File: src/rtl/pipe_ctrl_pkg.sv
// Shared pipeline-control definitions: FSM states, NOP encoding, default PC step
// and the load opcode also used by the ID-stage hazard detector.
package pipe_ctrl_pkg;

  typedef enum logic [1:0] {
    RUN   = 2'd0,
    STALL = 2'd1,
    FLUSH = 2'd2
  } ctrl_state_t;

  localparam logic [31:0] NOP_INSTR       = 32'h0000_0013;
  localparam int          PC_STEP_DEFAULT = 4;
  localparam logic [6:0]  LOAD_OPCODE     = 7'b0000011;

endpackage

File: src/rtl/sat_counter.sv
// Saturating event counter with increment enable and asynchronous active-high reset.
// Holds at all-ones once reached so long-running event counts never wrap to zero.
module sat_counter #(
  parameter int WIDTH = 32
) (
  input  logic             clk,
  input  logic             rst,
  input  logic             inc,
  output logic [WIDTH-1:0] count
);

  always_ff @(posedge clk or posedge rst) begin
    if (rst) begin
      count <= '0;
    end else if (inc && (count != {WIDTH{1'b1}})) begin
      count <= count + 1'b1;
    end
  end

endmodule

File: src/rtl/pipe_stall_ctrl.sv
// Pipeline control responder: owns the PC, turns load-use stalls and EX redirects into
// hold/flush/bubble controls. Performance counters are built only with PIPE_PERF_CNT_EN.
module pipe_stall_ctrl
  import pipe_ctrl_pkg::*;
#(
  parameter int              XLEN     = 32,
  parameter logic [XLEN-1:0] RESET_PC = '0,
  parameter int              PC_STEP  = PC_STEP_DEFAULT
) (
  input  logic            CLK,
  input  logic            RST,
  input  logic            PCdelay,
  input  logic            Mwk,
  input  logic            branch_taken,
  input  logic [XLEN-1:0] branch_target,
  output logic [XLEN-1:0] PC,
  output logic            IF_ID_hold,
  output logic            IF_ID_flush,
  output logic            ID_EX_bubble,
  output logic            clear
`ifdef PIPE_PERF_CNT_EN
  ,
  output logic [31:0]     stall_cnt,
  output logic [31:0]     flush_cnt
`endif
);

  ctrl_state_t     state;
  ctrl_state_t     next_state;
  logic [XLEN-1:0] pc_next;
  logic [XLEN-1:0] pc_seq;

  assign pc_seq = PC + XLEN'(PC_STEP);

  always_ff @(posedge CLK or posedge RST) begin
    if (RST) begin
      state <= RUN;
      PC    <= RESET_PC;
    end else begin
      state <= next_state;
      PC    <= pc_next;
    end
  end

  // Redirect beats stall; a stall is only honoured from RUN so one bubble per load.
  always_comb begin
    next_state = RUN;
    pc_next    = pc_seq;
    IF_ID_hold = 1'b0;
    if (branch_taken) begin
      next_state = FLUSH;
      pc_next    = branch_target;
    end else if (PCdelay && (state == RUN)) begin
      next_state = STALL;
      pc_next    = PC;
      IF_ID_hold = 1'b1;
    end
  end

  assign ID_EX_bubble = (state == STALL) || (state == FLUSH);
  assign IF_ID_flush  = (state == FLUSH);
  assign clear        = (state == FLUSH) || RST;

`ifdef PIPE_PERF_CNT_EN
  logic stall_inc;
  logic flush_inc;

  // Stalls count only for a valid ID instruction; every accepted redirect counts.
  assign stall_inc = (state == RUN) && (next_state == STALL) && Mwk;
  assign flush_inc = branch_taken;

  sat_counter #(.WIDTH(32)) u_stall_cnt (
    .clk   (CLK),
    .rst   (RST),
    .inc   (stall_inc),
    .count (stall_cnt)
  );

  sat_counter #(.WIDTH(32)) u_flush_cnt (
    .clk   (CLK),
    .rst   (RST),
    .inc   (flush_inc),
    .count (flush_cnt)
  );
`else
  logic mwk_unused;
  assign mwk_unused = Mwk;
`endif

endmodule

File: config.mk
export PLATFORM = asap7
export DESIGN_NAME = pipe_stall_ctrl
export DESIGN_NICKNAME = d
export VERILOG_FILES = /design/src/rtl/pipe_ctrl_pkg.sv /design/src/rtl/sat_counter.sv /design/src/rtl/pipe_stall_ctrl.sv
export SDC_FILE = /design/constraint.sdc
export NUM_CORES = 1
export LEC_CHECK = 0
export BUFFER_PORTS_ARGS = -buffer_cell BUFx2_ASAP7_75t_R
export CAP_MARGIN = 15
export CORE_MARGIN = 2.5
export CORE_UTILIZATION = 58
export CORNER = TC
export DETAILED_ROUTE_END_ITERATION = 16
export HOLD_SLACK_MARGIN = 15.0
export MAX_ROUTING_LAYER = M5
export PLACE_DENSITY = 0.88
export SETUP_SLACK_MARGIN = 10.0
export SYNTH_ARGS = -nofsm -noshare
export SYNTH_HDL_FRONTEND = slang
export SYNTH_HIERARCHICAL = 1
export SYNTH_MINIMUM_KEEP_SIZE = 0
export SYNTH_SLANG_ARGS = --single-unit
File: constraint.sdc
# times in ps, capacitances in fF
create_clock -name CLK -period 700 [get_ports CLK]
set_input_delay 35 -clock CLK [delete_from_list [all_inputs] [get_ports CLK]]
set_output_delay 35 -clock CLK [all_outputs]
set_load 2 [all_outputs]
==> results of run 1 <==
==> registers in the layout (all words and copies together), names as in the netlist <==
name / cells
PC: 32
state: 2
==> report_power, final <==
group          total [mW]  switching (mW)  internal (mW)
Sequential         0.0636         0.00923         0.0544
Clock              0.0407          0.0192         0.0215
Combinational      0.0493          0.0242         0.0251
Total               0.154          0.0526          0.101
==> cells in the final DEF, fill, tap and decap left out, drive strengths merged, types with 2 or more instances in the layout <==
| master | n |
|---|---|
| OR3 | 17 |
| XNOR2 | 6 |
| TIEHI | 34 |
| OR5 | 9 |
| AND2 | 7 |
| AOI21 | 5 |
| AO21 | 13 |
| OAI21 | 6 |
| OA211 | 9 |
| AO221 | 3 |
| OR4 | 13 |
| DFFASRHQN | 34 |
| BUF | 110 |
| NAND2 | 13 |
| INV | 38 |
| AOI211 | 2 |
| OA22 | 10 |
| AO32 | 3 |
| OR2 | 9 |
| NOR3 | 2 |
| OA21 | 11 |
| AND3 | 6 |
| NOR2 | 8 |
| OAI22 | 3 |
==> cells by family (layout without fill, tap and decap cells) <==
group,count (synthesis),in the layout
flops,34,34
simple gates,86,86
other cells,1,34
buf+inv,56,148
compound gates,68,68
xor+xnor,7,7
==> metal layers <==
metal / vias to the layer above / GRT usage [%] / wire length (um)
M1: 1104 / - / -
M2: 1489 / 11.6 / 278
M3: 236 / 12.9 / 424
M4: 48 / 3.58 / 119
M5: 0 / 2.30 / 50
M6: 0 / - / 0
M7: - / - / 0
==> through the flow <==
stage                     cells  setup slack [ps]  hold WS (ps)  total power, mW
after floorplan             285               331          24.6           0.0977
after global routing        431               229          15.3            0.159
final                       431               243          17.1            0.154
after detailed placement    394               250          62.4            0.112
after global placement      394               250          62.0            0.111
after CTS                   423               248          15.0            0.153
==> cell type report <==
type	instances	share of cell area, %
clock buffer	8	2.05
inverter	38	3.82
multi-input combinational	161	40.3
sequential	34	29.7
tap	54	3.62
tie	34	3.42
timing repair buffer	102	17.2
==> worst register-to-register path, stage delays in order (launching register included) <==
cell,delay (ps)
DFFASRHQNx1,80
NAND2x1,22
OR3x1,82
INVx1,129
OR4x1,64
AOI21x1,15
AO221x1,27
==> worst max path at each step <==
stage / start / to / slack [ps] / depth (start not counted)
2_1_floorplan: PC[2] / PC[19] / 331 / 6
3_3_place_gp: branch_taken / PC[11] / 250 / 6
3_5_place_dp: branch_taken / PC[11] / 250 / 6
4_1_cts: state[0] / IF_ID_hold / 248 / 4
5_1_grt: state[0] / IF_ID_hold / 229 / 4
6_report: state[0] / IF_ID_hold / 243 / 4
==> repair_timing <==
action / in CTS / in global routing
hold buffers: 21 / 8
hold endpoints to repair: 21 / 8
setup buffers: 0 / 0
==> results.txt, run 1 <==
post-synth top area share - 38.5%
number of global-route vias before repair - 2,614
r2r worst-path depth - 6
top-count cell post-synth - INVx1
CTS Buffer Depth - 2
RD Place Congestion - 0.607
TritonCTS clock tree - done
CTS buffer count - 5
slowest CP cell - INVx1
setup TNS - 0 ps
largest net degree at the start of global routing - 37
Multi-input gate area - 17.5 sq um
Worst Setup End Kind - primary output
worst skew pair latency - 52 ps
die height - 12.6 um
simple-gate share of the synthesized area - 24.6%
# rows - 27
outcome - completed
Post-DP HPWL - 635 um
Antenna Nets Post-Route - 0
Reg area - 12.9 sq um
post-route design area - 43.5 sq um
compound-gate portion of the synthesized area - 24.3%
fin crit share - 65.2%
drt first pass iters - 4
total number of vias - 2,877
reg-to-reg endpoint - PC[11]
Buffers on Ports - 71
Max Cap Viol - 0
Root Buffer - BUFx2
#FFs+latches synth - 34
Routed WL per cell - 2.02 um
Worst-path clk slew - 32 ps
Total Die Area - 159 sq um
post-synthesis cell area - 33.5 sq um
post-layout util - 79.4%
family with the most delay on the worst path - buffers and inverters
DRC violation count after routing - 0
sequential fraction of the synthesis area - 38.5%
via/cell ratio - 6.68
CP max FO - 26
first-pass GRT wire length - 1.31 mm
total global-route track usage - 8.13%
number of distinct library cells after synthesis - 32
FF-to-FF setup slack - 262 ps
max_slew headroom - 34.4%
Async SR Flop Fraction - 100%
P_leak - 28.1 nW
maximum vdd drop - 0.000988 V
post-route minimum period - 457 ps
Post-Syn Instances - 252
pwr dens - 3540 mW/mm^2
Diodes inserted - 0
top post-synthesis cells by count - INVx1, DFFASRHQNx1, BUFx2, OR3x1
main flop type after synthesis - DFFASRHQNx1
WL final - 872 um
buffers and inverters on the worst path - 2
Hold Fails Final Rpt - 0
Synth area leader - DFFASRHQNx1
starting DRC count in detailed routing - 86
dpl cell area - 40.5 sq um
CP Class - register to primary output
Layout Nets - 413
Fill cells - 287
Adder-Cell Fraction of Synth Area - 0%
area delta synth->final - 29.8%
Arrival @ worst endpoint - 422 ps
Worst path max stage delay - 126 ps
type of origin of the critical path - register
clock skew - 5.06 ps
Slew Limit Fails - 0
Min-Delay Path Class - input pin to async pin
largest family of logic cells by synthesized area - simple AND/OR/NAND/NOR gates
# IOs - 73
Die W - 12.6 um
xor-xnor portion of the synthesized cell area - 3.35%
unrepaired setup endpoints after global routing - no
Starting Density - 61.2%
synth warn - 32
CTS Sinks - 34
GRT overflow - 0
Fmax achieved - 2190 MHz
core area - 54.7 sq um
worst-path cell chain - NAND2x1 -> OR3x1 -> INVx1 -> BUFx2
Avg Cell Area, Syn - 0.133 sq um
worst slew pin tran - 210 ps
Final setup viols - 0
R2R Path Start - state[0]
Post-CTS Resized - 0
layout cell share with drive strength beyond 1 - 43.8%
top cells by area, synth - DFFASRHQNx1, INVx1, OR3x1, OA22x2, BUFx2
Max H-tree Level - 2
required time of the critical path - 665 ps
Note: power is estimated with default switching activity, not from simulation.
==> run 2: changes to the inputs <==
- ABC_AREA: unset -> 1
- CORE_UTILIZATION: 58 -> 55
- PLACE_DENSITY: 0.88 -> 0.82
- clock period: 700 -> 440 ps (I/O delays scaled with it)
==> run 2 against run 1 <==
Count of clock-buffer cells in the layout decreased by 1. Sequential share of layout area fell by 4.8 points. Synthesized cell count grew 31%. Clock power up 12%. Critical path type unchanged. Worst setup slack worse by 110 ps. Hold slack worse by 0.69 ps. Via count increased by 14%. Clock skew decreased by 0.65 ps. Synthesized area rose by 21%. Cell area is 19% higher. Combinational power increased by 120%. Global-route usage is 0.37 points higher.
==> results.txt, run 2 <==
starting DRC count in detailed routing - 84 (-2.3%)
R2R Path Start - PC[3]
required time of the critical path - 418 ps (-247 ps)
worst-path cell chain - AND2x2 -> AND3x1 -> BUFx3 -> BUFx2
Arrival @ worst endpoint - 280 ps (-141 ps)
post-synthesis cell area - 40.5 sq um (+21%)
RD Place Congestion - 0.624 (+2.9%)
CTS buffer count - 5 (unchanged)
fin crit share - 68.7%
commonest non-fill, non-tap cell in the layout - BUFx2
Buffers on Ports - 71 (unchanged)
Hold Crit Depth - 2
DR WL M3 - 475 um (+12%)
hold_buf cts - 47 (+120%)
Regs by FF count - PC (32), state (2)
TritonCTS clock tree - done
simple-gate share of the synthesized area - 33.4% (+8.8 points)
M2 capacity usage during global routing - 12.8% (+1.2 points)
setup TNS - 0 ps (unchanged)
Fmax achieved - 3310 MHz
P_leak - 34.1 nW (+21%)
DRC violation count after routing - 0 (unchanged)
Diodes inserted - 0 (unchanged)
xor-xnor portion of the synthesized cell area - 0.396% (-3.0 points)
# IOs - 73 (unchanged)
FF-to-FF setup slack - 164 ps (-98 ps)
area delta synth->final - 28.3%
Fill cells - 386 (+34%)
CTS Buffer Depth - 2 (unchanged)
maximum vdd drop - 0.00145 V (+47%)
WL final - 970 um (+11%)
post-synth top area share - 31.9% (-6.6 points)
Worst-path clk slew - 30 ps (-2 ps)
family with the most delay on the worst path - buffers and inverters
dpl cell area - 48.0 sq um (+19%)
Starting Density - 56.7% (-4.5 points)
Post-Layout Cell Count - 540 (+25%)
number of global-route vias before repair - 3,238 (+24%)
largest family of logic cells by synthesized area - simple AND/OR/NAND/NOR gates
main flop type after synthesis - DFFASRHQNx1
Adder-Cell Fraction of Synth Area - 0% (unchanged)
Final setup viols - 0 (unchanged)
post-route design area - 51.9 sq um (+19%)
top post-synthesis cells by count - NAND2x1, NOR2x1, INVx1
max_slew headroom - 53.6% (+19 points)
Post-DP HPWL - 733 um (+15%)
Worst Hold Launch - branch_taken
buffers and inverters on the worst path - 2 (unchanged)
r2r worst-path depth - 8 (+2)
worst slew pin tran - 149 ps (-61.5 ps)
Root Buffer - BUFx2
Die W - 13.6 um (+7.8%)
Hold Fails Final Rpt - 0 (unchanged)
GRT overflow - 0 (unchanged)
via/cell ratio - 6.09 (-8.8%)
Slew Limit Fails - 0 (unchanged)
total global-route track usage - 8.50% (+0.37 points)
drt first pass iters - 3 (-1)
M4 Usage GRT - 3.75% (+0.16 points)
Min-Delay Path Class - input pin to register
post-route minimum period - 302 ps
Max H-tree Level - 2 (unchanged)
CP max FO - 28 (+7.7%)
CTS Sinks - 34 (unchanged)
most frequent cells in the layout - BUFx2, NAND2x1, NOR2x1
GRT busiest layer - M3
Max Cap Viol - 0 (unchanged)
#FFs+latches synth - 34 (unchanged)
CP Class - register to primary output
layout cell share with drive strength beyond 1 - 36.6% (-7.2 points)
compound-gate portion of the synthesized area - 26.1% (+1.8 points)
core area - 71.4 sq um (+31%)
Synth area leader - DFFASRHQNx1
Setup Buffers After CTS - 0 (unchanged)
Worst Setup End Kind - primary output
total number of vias - 3,289 (+14%)
clock skew - 4.41 ps (-0.646 ps)
worst skew pair latency - 52 ps (about the same)
Worst path max stage delay - 69 ps (-58 ps)
Antenna Nets Post-Route - 0 (unchanged)
number of distinct library cells after synthesis - 27 (-16%)
dpl cells - 486 (+23%)
pwr dens - 5080 mW/mm^2 (+44%)
Routed WL per cell - 1.80 um (-11%)
Hold Worst Slack - 16.4 ps (-0.690 ps)
unrepaired setup endpoints after global routing - no
outcome - completed
top cells by area, synth - DFFASRHQNx1, NAND2x1, NOR2x1, OAI21x1, INVx1
reg-to-reg endpoint - PC[30]
top-count cell post-synth - NAND2x1
GR Util M3 - 13.4% (+0.54 points)
Avg Cell Area, Syn - 0.123 sq um (-7.4%)
Async SR Flop Fraction - 100% (unchanged)
largest reg by FF count - PC
synth warn - 32 (unchanged)
die height - 13.6 um (+7.8%)
wire length on M2 - 326 um (+17%)
type of origin of the critical path - register
first-pass GRT wire length - 1.57 mm (+19%)
Post-Syn Instances - 329 (+31%)
slowest CP cell - DFFASRHQNx1
Post-CTS Resized - 0 (unchanged)
largest net degree at the start of global routing - 42 (+14%)
Total Die Area - 184 sq um (+16%)
Layout Nets - 515 (+25%)
wire length on M4 - 126 um (+5.9%)
sequential fraction of the synthesis area - 31.9% (-6.6 points)
Largest register FFs - 32 (unchanged)
# rows - 31 (+15%)
WHS Endpoint - state[1]
==> run 2: changes by cell type in the layout (fill, tap and decap cells not counted), moves of 12 or more <==
cell / delta
NOR2x1: +44
NAND2x1: +40
OAI21x1: +32
BUFx2: +20
OR3x1: -17
OR4x1: -12
==> run 2: where the power goes <==
group / switching, mW / internal (mW) / leakage [nW] / total (mW)
sequential: 0.0188 / 0.0899 / 6.11 / 0.109
combinational: 0.0621 / 0.0474 / 27.5 / 0.110
clock: 0.0297 / 0.0161 / 0.477 / 0.0457
==> run 2: final cells by class <==
cell class	instances	area, sq um	share of cell area (%)
inverters	46	2.07	3.99
well taps	62	1.81	3.48
multi-input cells	235	24.2	46.6
tie cells	34	1.49	2.86
repair buffers	122	8.95	17.2
clock buffers	7	0.510	0.983
flip-flops and latches	34	12.9	24.8
==> run 2: logic make-up (layout without fill, tap and decap cells) <==
| logic type | after synthesis | after routing |
|---|---|---|
| AO/OA/AOI/OAI | 94 | 94 |
| XOR/XNOR | 1 | 1 |
| buffers and inverters | 59 | 175 |
| flip-flops | 34 | 34 |
| other | 1 | 34 |
| AND/OR/NAND/NOR | 140 | 140 |
==> run 2: routing by layer <==
layer | vias to the layer above | share of wire, %
M1 | 1302 | -
M2 | 1762 | 34
M3 | 184 | 49
M4 | 41 | 13
M5 | 0 | 4.2
M6 | 0 | 0
M7 | - | 0
==> run 2: per-stage QoR <==
step	power (mW)	util, %	worst slack [ps]
finish	0.264	72.7	138
global placement	0.213	67.2	174
CTS	0.265	72.7	141
detailed placement	0.214	67.2	169
global route	0.274	72.7	131
floorplan	0.187	-	190
==> run 2: worst max path at each step <==
stage	cells past startpoint	startpoint	slack, ps	endpoint
after floorplan	7	PC[7]	190	PC[18]
after global placement	7	PC[7]	174	PC[18]
after detailed placement	8	PC[5]	169	PC[30]
after CTS	4	state[1]	141	IF_ID_hold
after global routing	4	state[1]	131	IF_ID_hold
final	4	state[1]	138	IF_ID_hold
==> run 3: changes to the inputs <==
- CORE_UTILIZATION: 55 -> 50
- PLACE_DENSITY: 0.82 -> 0.79
- clock period: 440 -> 245 ps (I/O delays scaled with it)
==> run 3 against run 2 <==
The flow now finishes with violations (setup timing). Final cell count rose by 15%. Power rose by 110%. Hold slack improved by 0.68 ps. Register-to-register slack got worse by 170 ps. Combinational power rose by 130%. Via count rose by 11%. Count of clock-buffer cells in the layout rose by 1. First-iteration DRC count rose by 3.6%. Non-clock buffer count rose by 79. Clock skew rose by 0.88 ps. Clock power rose by 150%. Critical path depth rose by 3. Largest power group unchanged.
==> results.txt, run 3 (synthesis results as in run 2) <==
pwr dens - 9250 mW/mm^2 (+82%)
clock skew - 5.29 ps (+0.876 ps)
unrepaired setup endpoints after global routing - yes
# rows - 32 (+3.2%)
Final setup viols - 14 (+14)
FF-to-FF setup slack - -7 ps (-171 ps)
Worst path max stage delay - 86 ps (+18 ps)
slowest CP cell - DFFASRHQNx1
Worst-path clk slew - 35 ps (+5 ps)
Regs by FF count - PC (32), state (2)
Hold Fails Final Rpt - 0 (unchanged)
violated checks - setup timing
largest net degree at the start of global routing - 42 (unchanged)
Hold Worst Slack - 17.1 ps (+0.679 ps)
GRT overflow - 0 (unchanged)
type of origin of the critical path - register
via/cell ratio - 5.86 (-3.8%)
Post-DP HPWL - 793 um (+8.1%)
total power - 548 uW (+110%)
core area - 77.0 sq um (+7.8%)
worst slew pin tran - 126 ps (-22.7 ps)
Fill cells - 397 (+2.8%)
post-route minimum period - 252 ps
CTS buffer count - 5 (unchanged)
worst-path cell chain - NOR2x2 -> NAND2x2 -> NOR2x2 -> NAND2x2 -> OR2x2 -> AOI21x1 -> OAI21x1
R2R Path Start - PC[8]
fin crit share - 103%
TritonCTS clock tree - done
Reg area - 12.9 sq um (unchanged)
Root Buffer - BUFx2
total number of vias - 3,646 (+11%)
Multi-input gate area - 24.4 sq um (+0.96%)
required time of the critical path - 279 ps (-139 ps)
drt first pass iters - 4 (+1)
Worst Hold Launch - branch_taken
area delta synth->final - 46.6%
first-pass GRT wire length - 1.76 mm (+12%)
Max H-tree Level - 2 (unchanged)
most frequent cells in the layout - BUFx2, NOR2x1, NAND2x1
setup TNS - -52.7 ps (-52.7 ps)
r2r worst-path depth - 7 (-1)
CTS Buffer Depth - 2 (unchanged)
Fmax achieved - 3960 MHz
max_slew headroom - 60.7% (+7.1 points)
commonest non-fill, non-tap cell in the layout - BUFx2
# IOs - 73 (unchanged)
Total Die Area - 196 sq um (+6.3%)
Buffers on Ports - 71 (unchanged)
Final Worst Setup Slack - -7.25 ps (-145 ps)
Antenna Nets Post-Route - 0 (unchanged)
die height - 14.0 um (+3.1%)
Max Cap Viol - 0 (unchanged)
Diodes inserted - 0 (unchanged)
Hold Crit Depth - 3 (+1)
largest reg by FF count - PC
DRC violation count after routing - 0 (unchanged)
outcome - complete, but fails checks
RD Place Congestion - 0.632 (+1.2%)
CP max FO - 7 (-75%)
Min-Delay Path Class - input pin to register
Arrival @ worst endpoint - 286 ps (+6 ps)
starting DRC count in detailed routing - 87 (+3.6%)
worst skew pair latency - 53 ps (about the same)
number of global-route vias before repair - 3,669 (+13%)
total global-route track usage - 8.86% (+0.36 points)
Layout Nets - 594 (+15%)
pre-CTS worst setup slack - -7.47 ps (-176 ps)
Routed WL per cell - 1.74 um (-2.9%)
CTS Sinks - 34 (unchanged)
P_leak - 44.5 nW (+31%)
layout cell share with drive strength beyond 1 - 46.4% (+9.8 points)
WL final - 1.09 mm (+12%)
post-layout util - 77.0% (+4.3 points)
reg-to-reg endpoint - PC[27]
Die W - 14.0 um (+3.1%)
Slew Limit Fails - 0 (unchanged)
Starting Density - 52.6% (-4.1 points)
Worst Setup End Kind - register
WHS Endpoint - state[1]
maximum vdd drop - 0.00277 V (+91%)
CP Class - register to register
Largest register FFs - 32 (unchanged)
-- run 3: critical path, delay by kind of cell, from the launching register on --
family	cells	cell delay, ps
compound gates	2	28
flops	1	86
simple gates	5	117
-- run 3: per-stage QoR --
stage               cell area (sq um)  std cells
floorplan                        42.0        362
global placement                 51.8        527
detailed placement               51.8        527
CTS                              59.0        621
global route                     59.3        622
finish                           59.3        622
-- run 3: area by class of cell --
type / count / area share (%)
timing repair buffer: 201 / 26.5
multi-input combinational: 235 / 41.2
sequential: 34 / 21.7
inverter: 46 / 3.52
tap: 64 / 3.15
clock buffer: 8 / 1.38
tie: 34 / 2.51
-- run 3: timing repair --
| item | in CTS | in global routing |
|---|---|---|
| gates resized for setup | 2 | 4 |
| cloned | 0 | 0 |
| pin swaps | 9 | 5 |
| setup buffers | 4 | 1 |
| hold buffers | 82 | 0 |
| endpoints found under the hold margin | 67 | 0 |
| setup endpoints to repair | 26 | 28 |
-- run 3: metal layers --
| metal | vias up | GRT usage, % | wire, um |
|---|---|---|---|
| M7 | - | - | 0 |
| M1 | 1461 | - | - |
| M6 | 0 | - | 0 |
| M3 | 208 | 14.4 | 542 |
| M2 | 1932 | 13.6 | 365 |
| M4 | 45 | 3.16 | 128 |
| M5 | 0 | 1.81 | 49 |
-- run 3: power by group --
part	total [mW]	internal (mW)	leakage [nW]	switching (mW)
registers	0.187	0.161	6.11	0.0261
logic	0.248	0.118	37.4	0.130
clock network	0.113	0.0554	0.955	0.0578
total	0.548	0.334	44.5	0.214
-- run 3: worst max path at each step --
stage                        end  cells after the start  start  slack [ps]
after floorplan           PC[18]                      7  PC[7]        -0.2
after global placement    PC[26]                      7  PC[8]          -3
after detailed placement  PC[27]                      7  PC[8]          -7
after CTS                 PC[15]                      8  PC[5]          -7
after global routing      PC[31]                      8  PC[2]         -16
final                     PC[27]                      7  PC[8]          -7
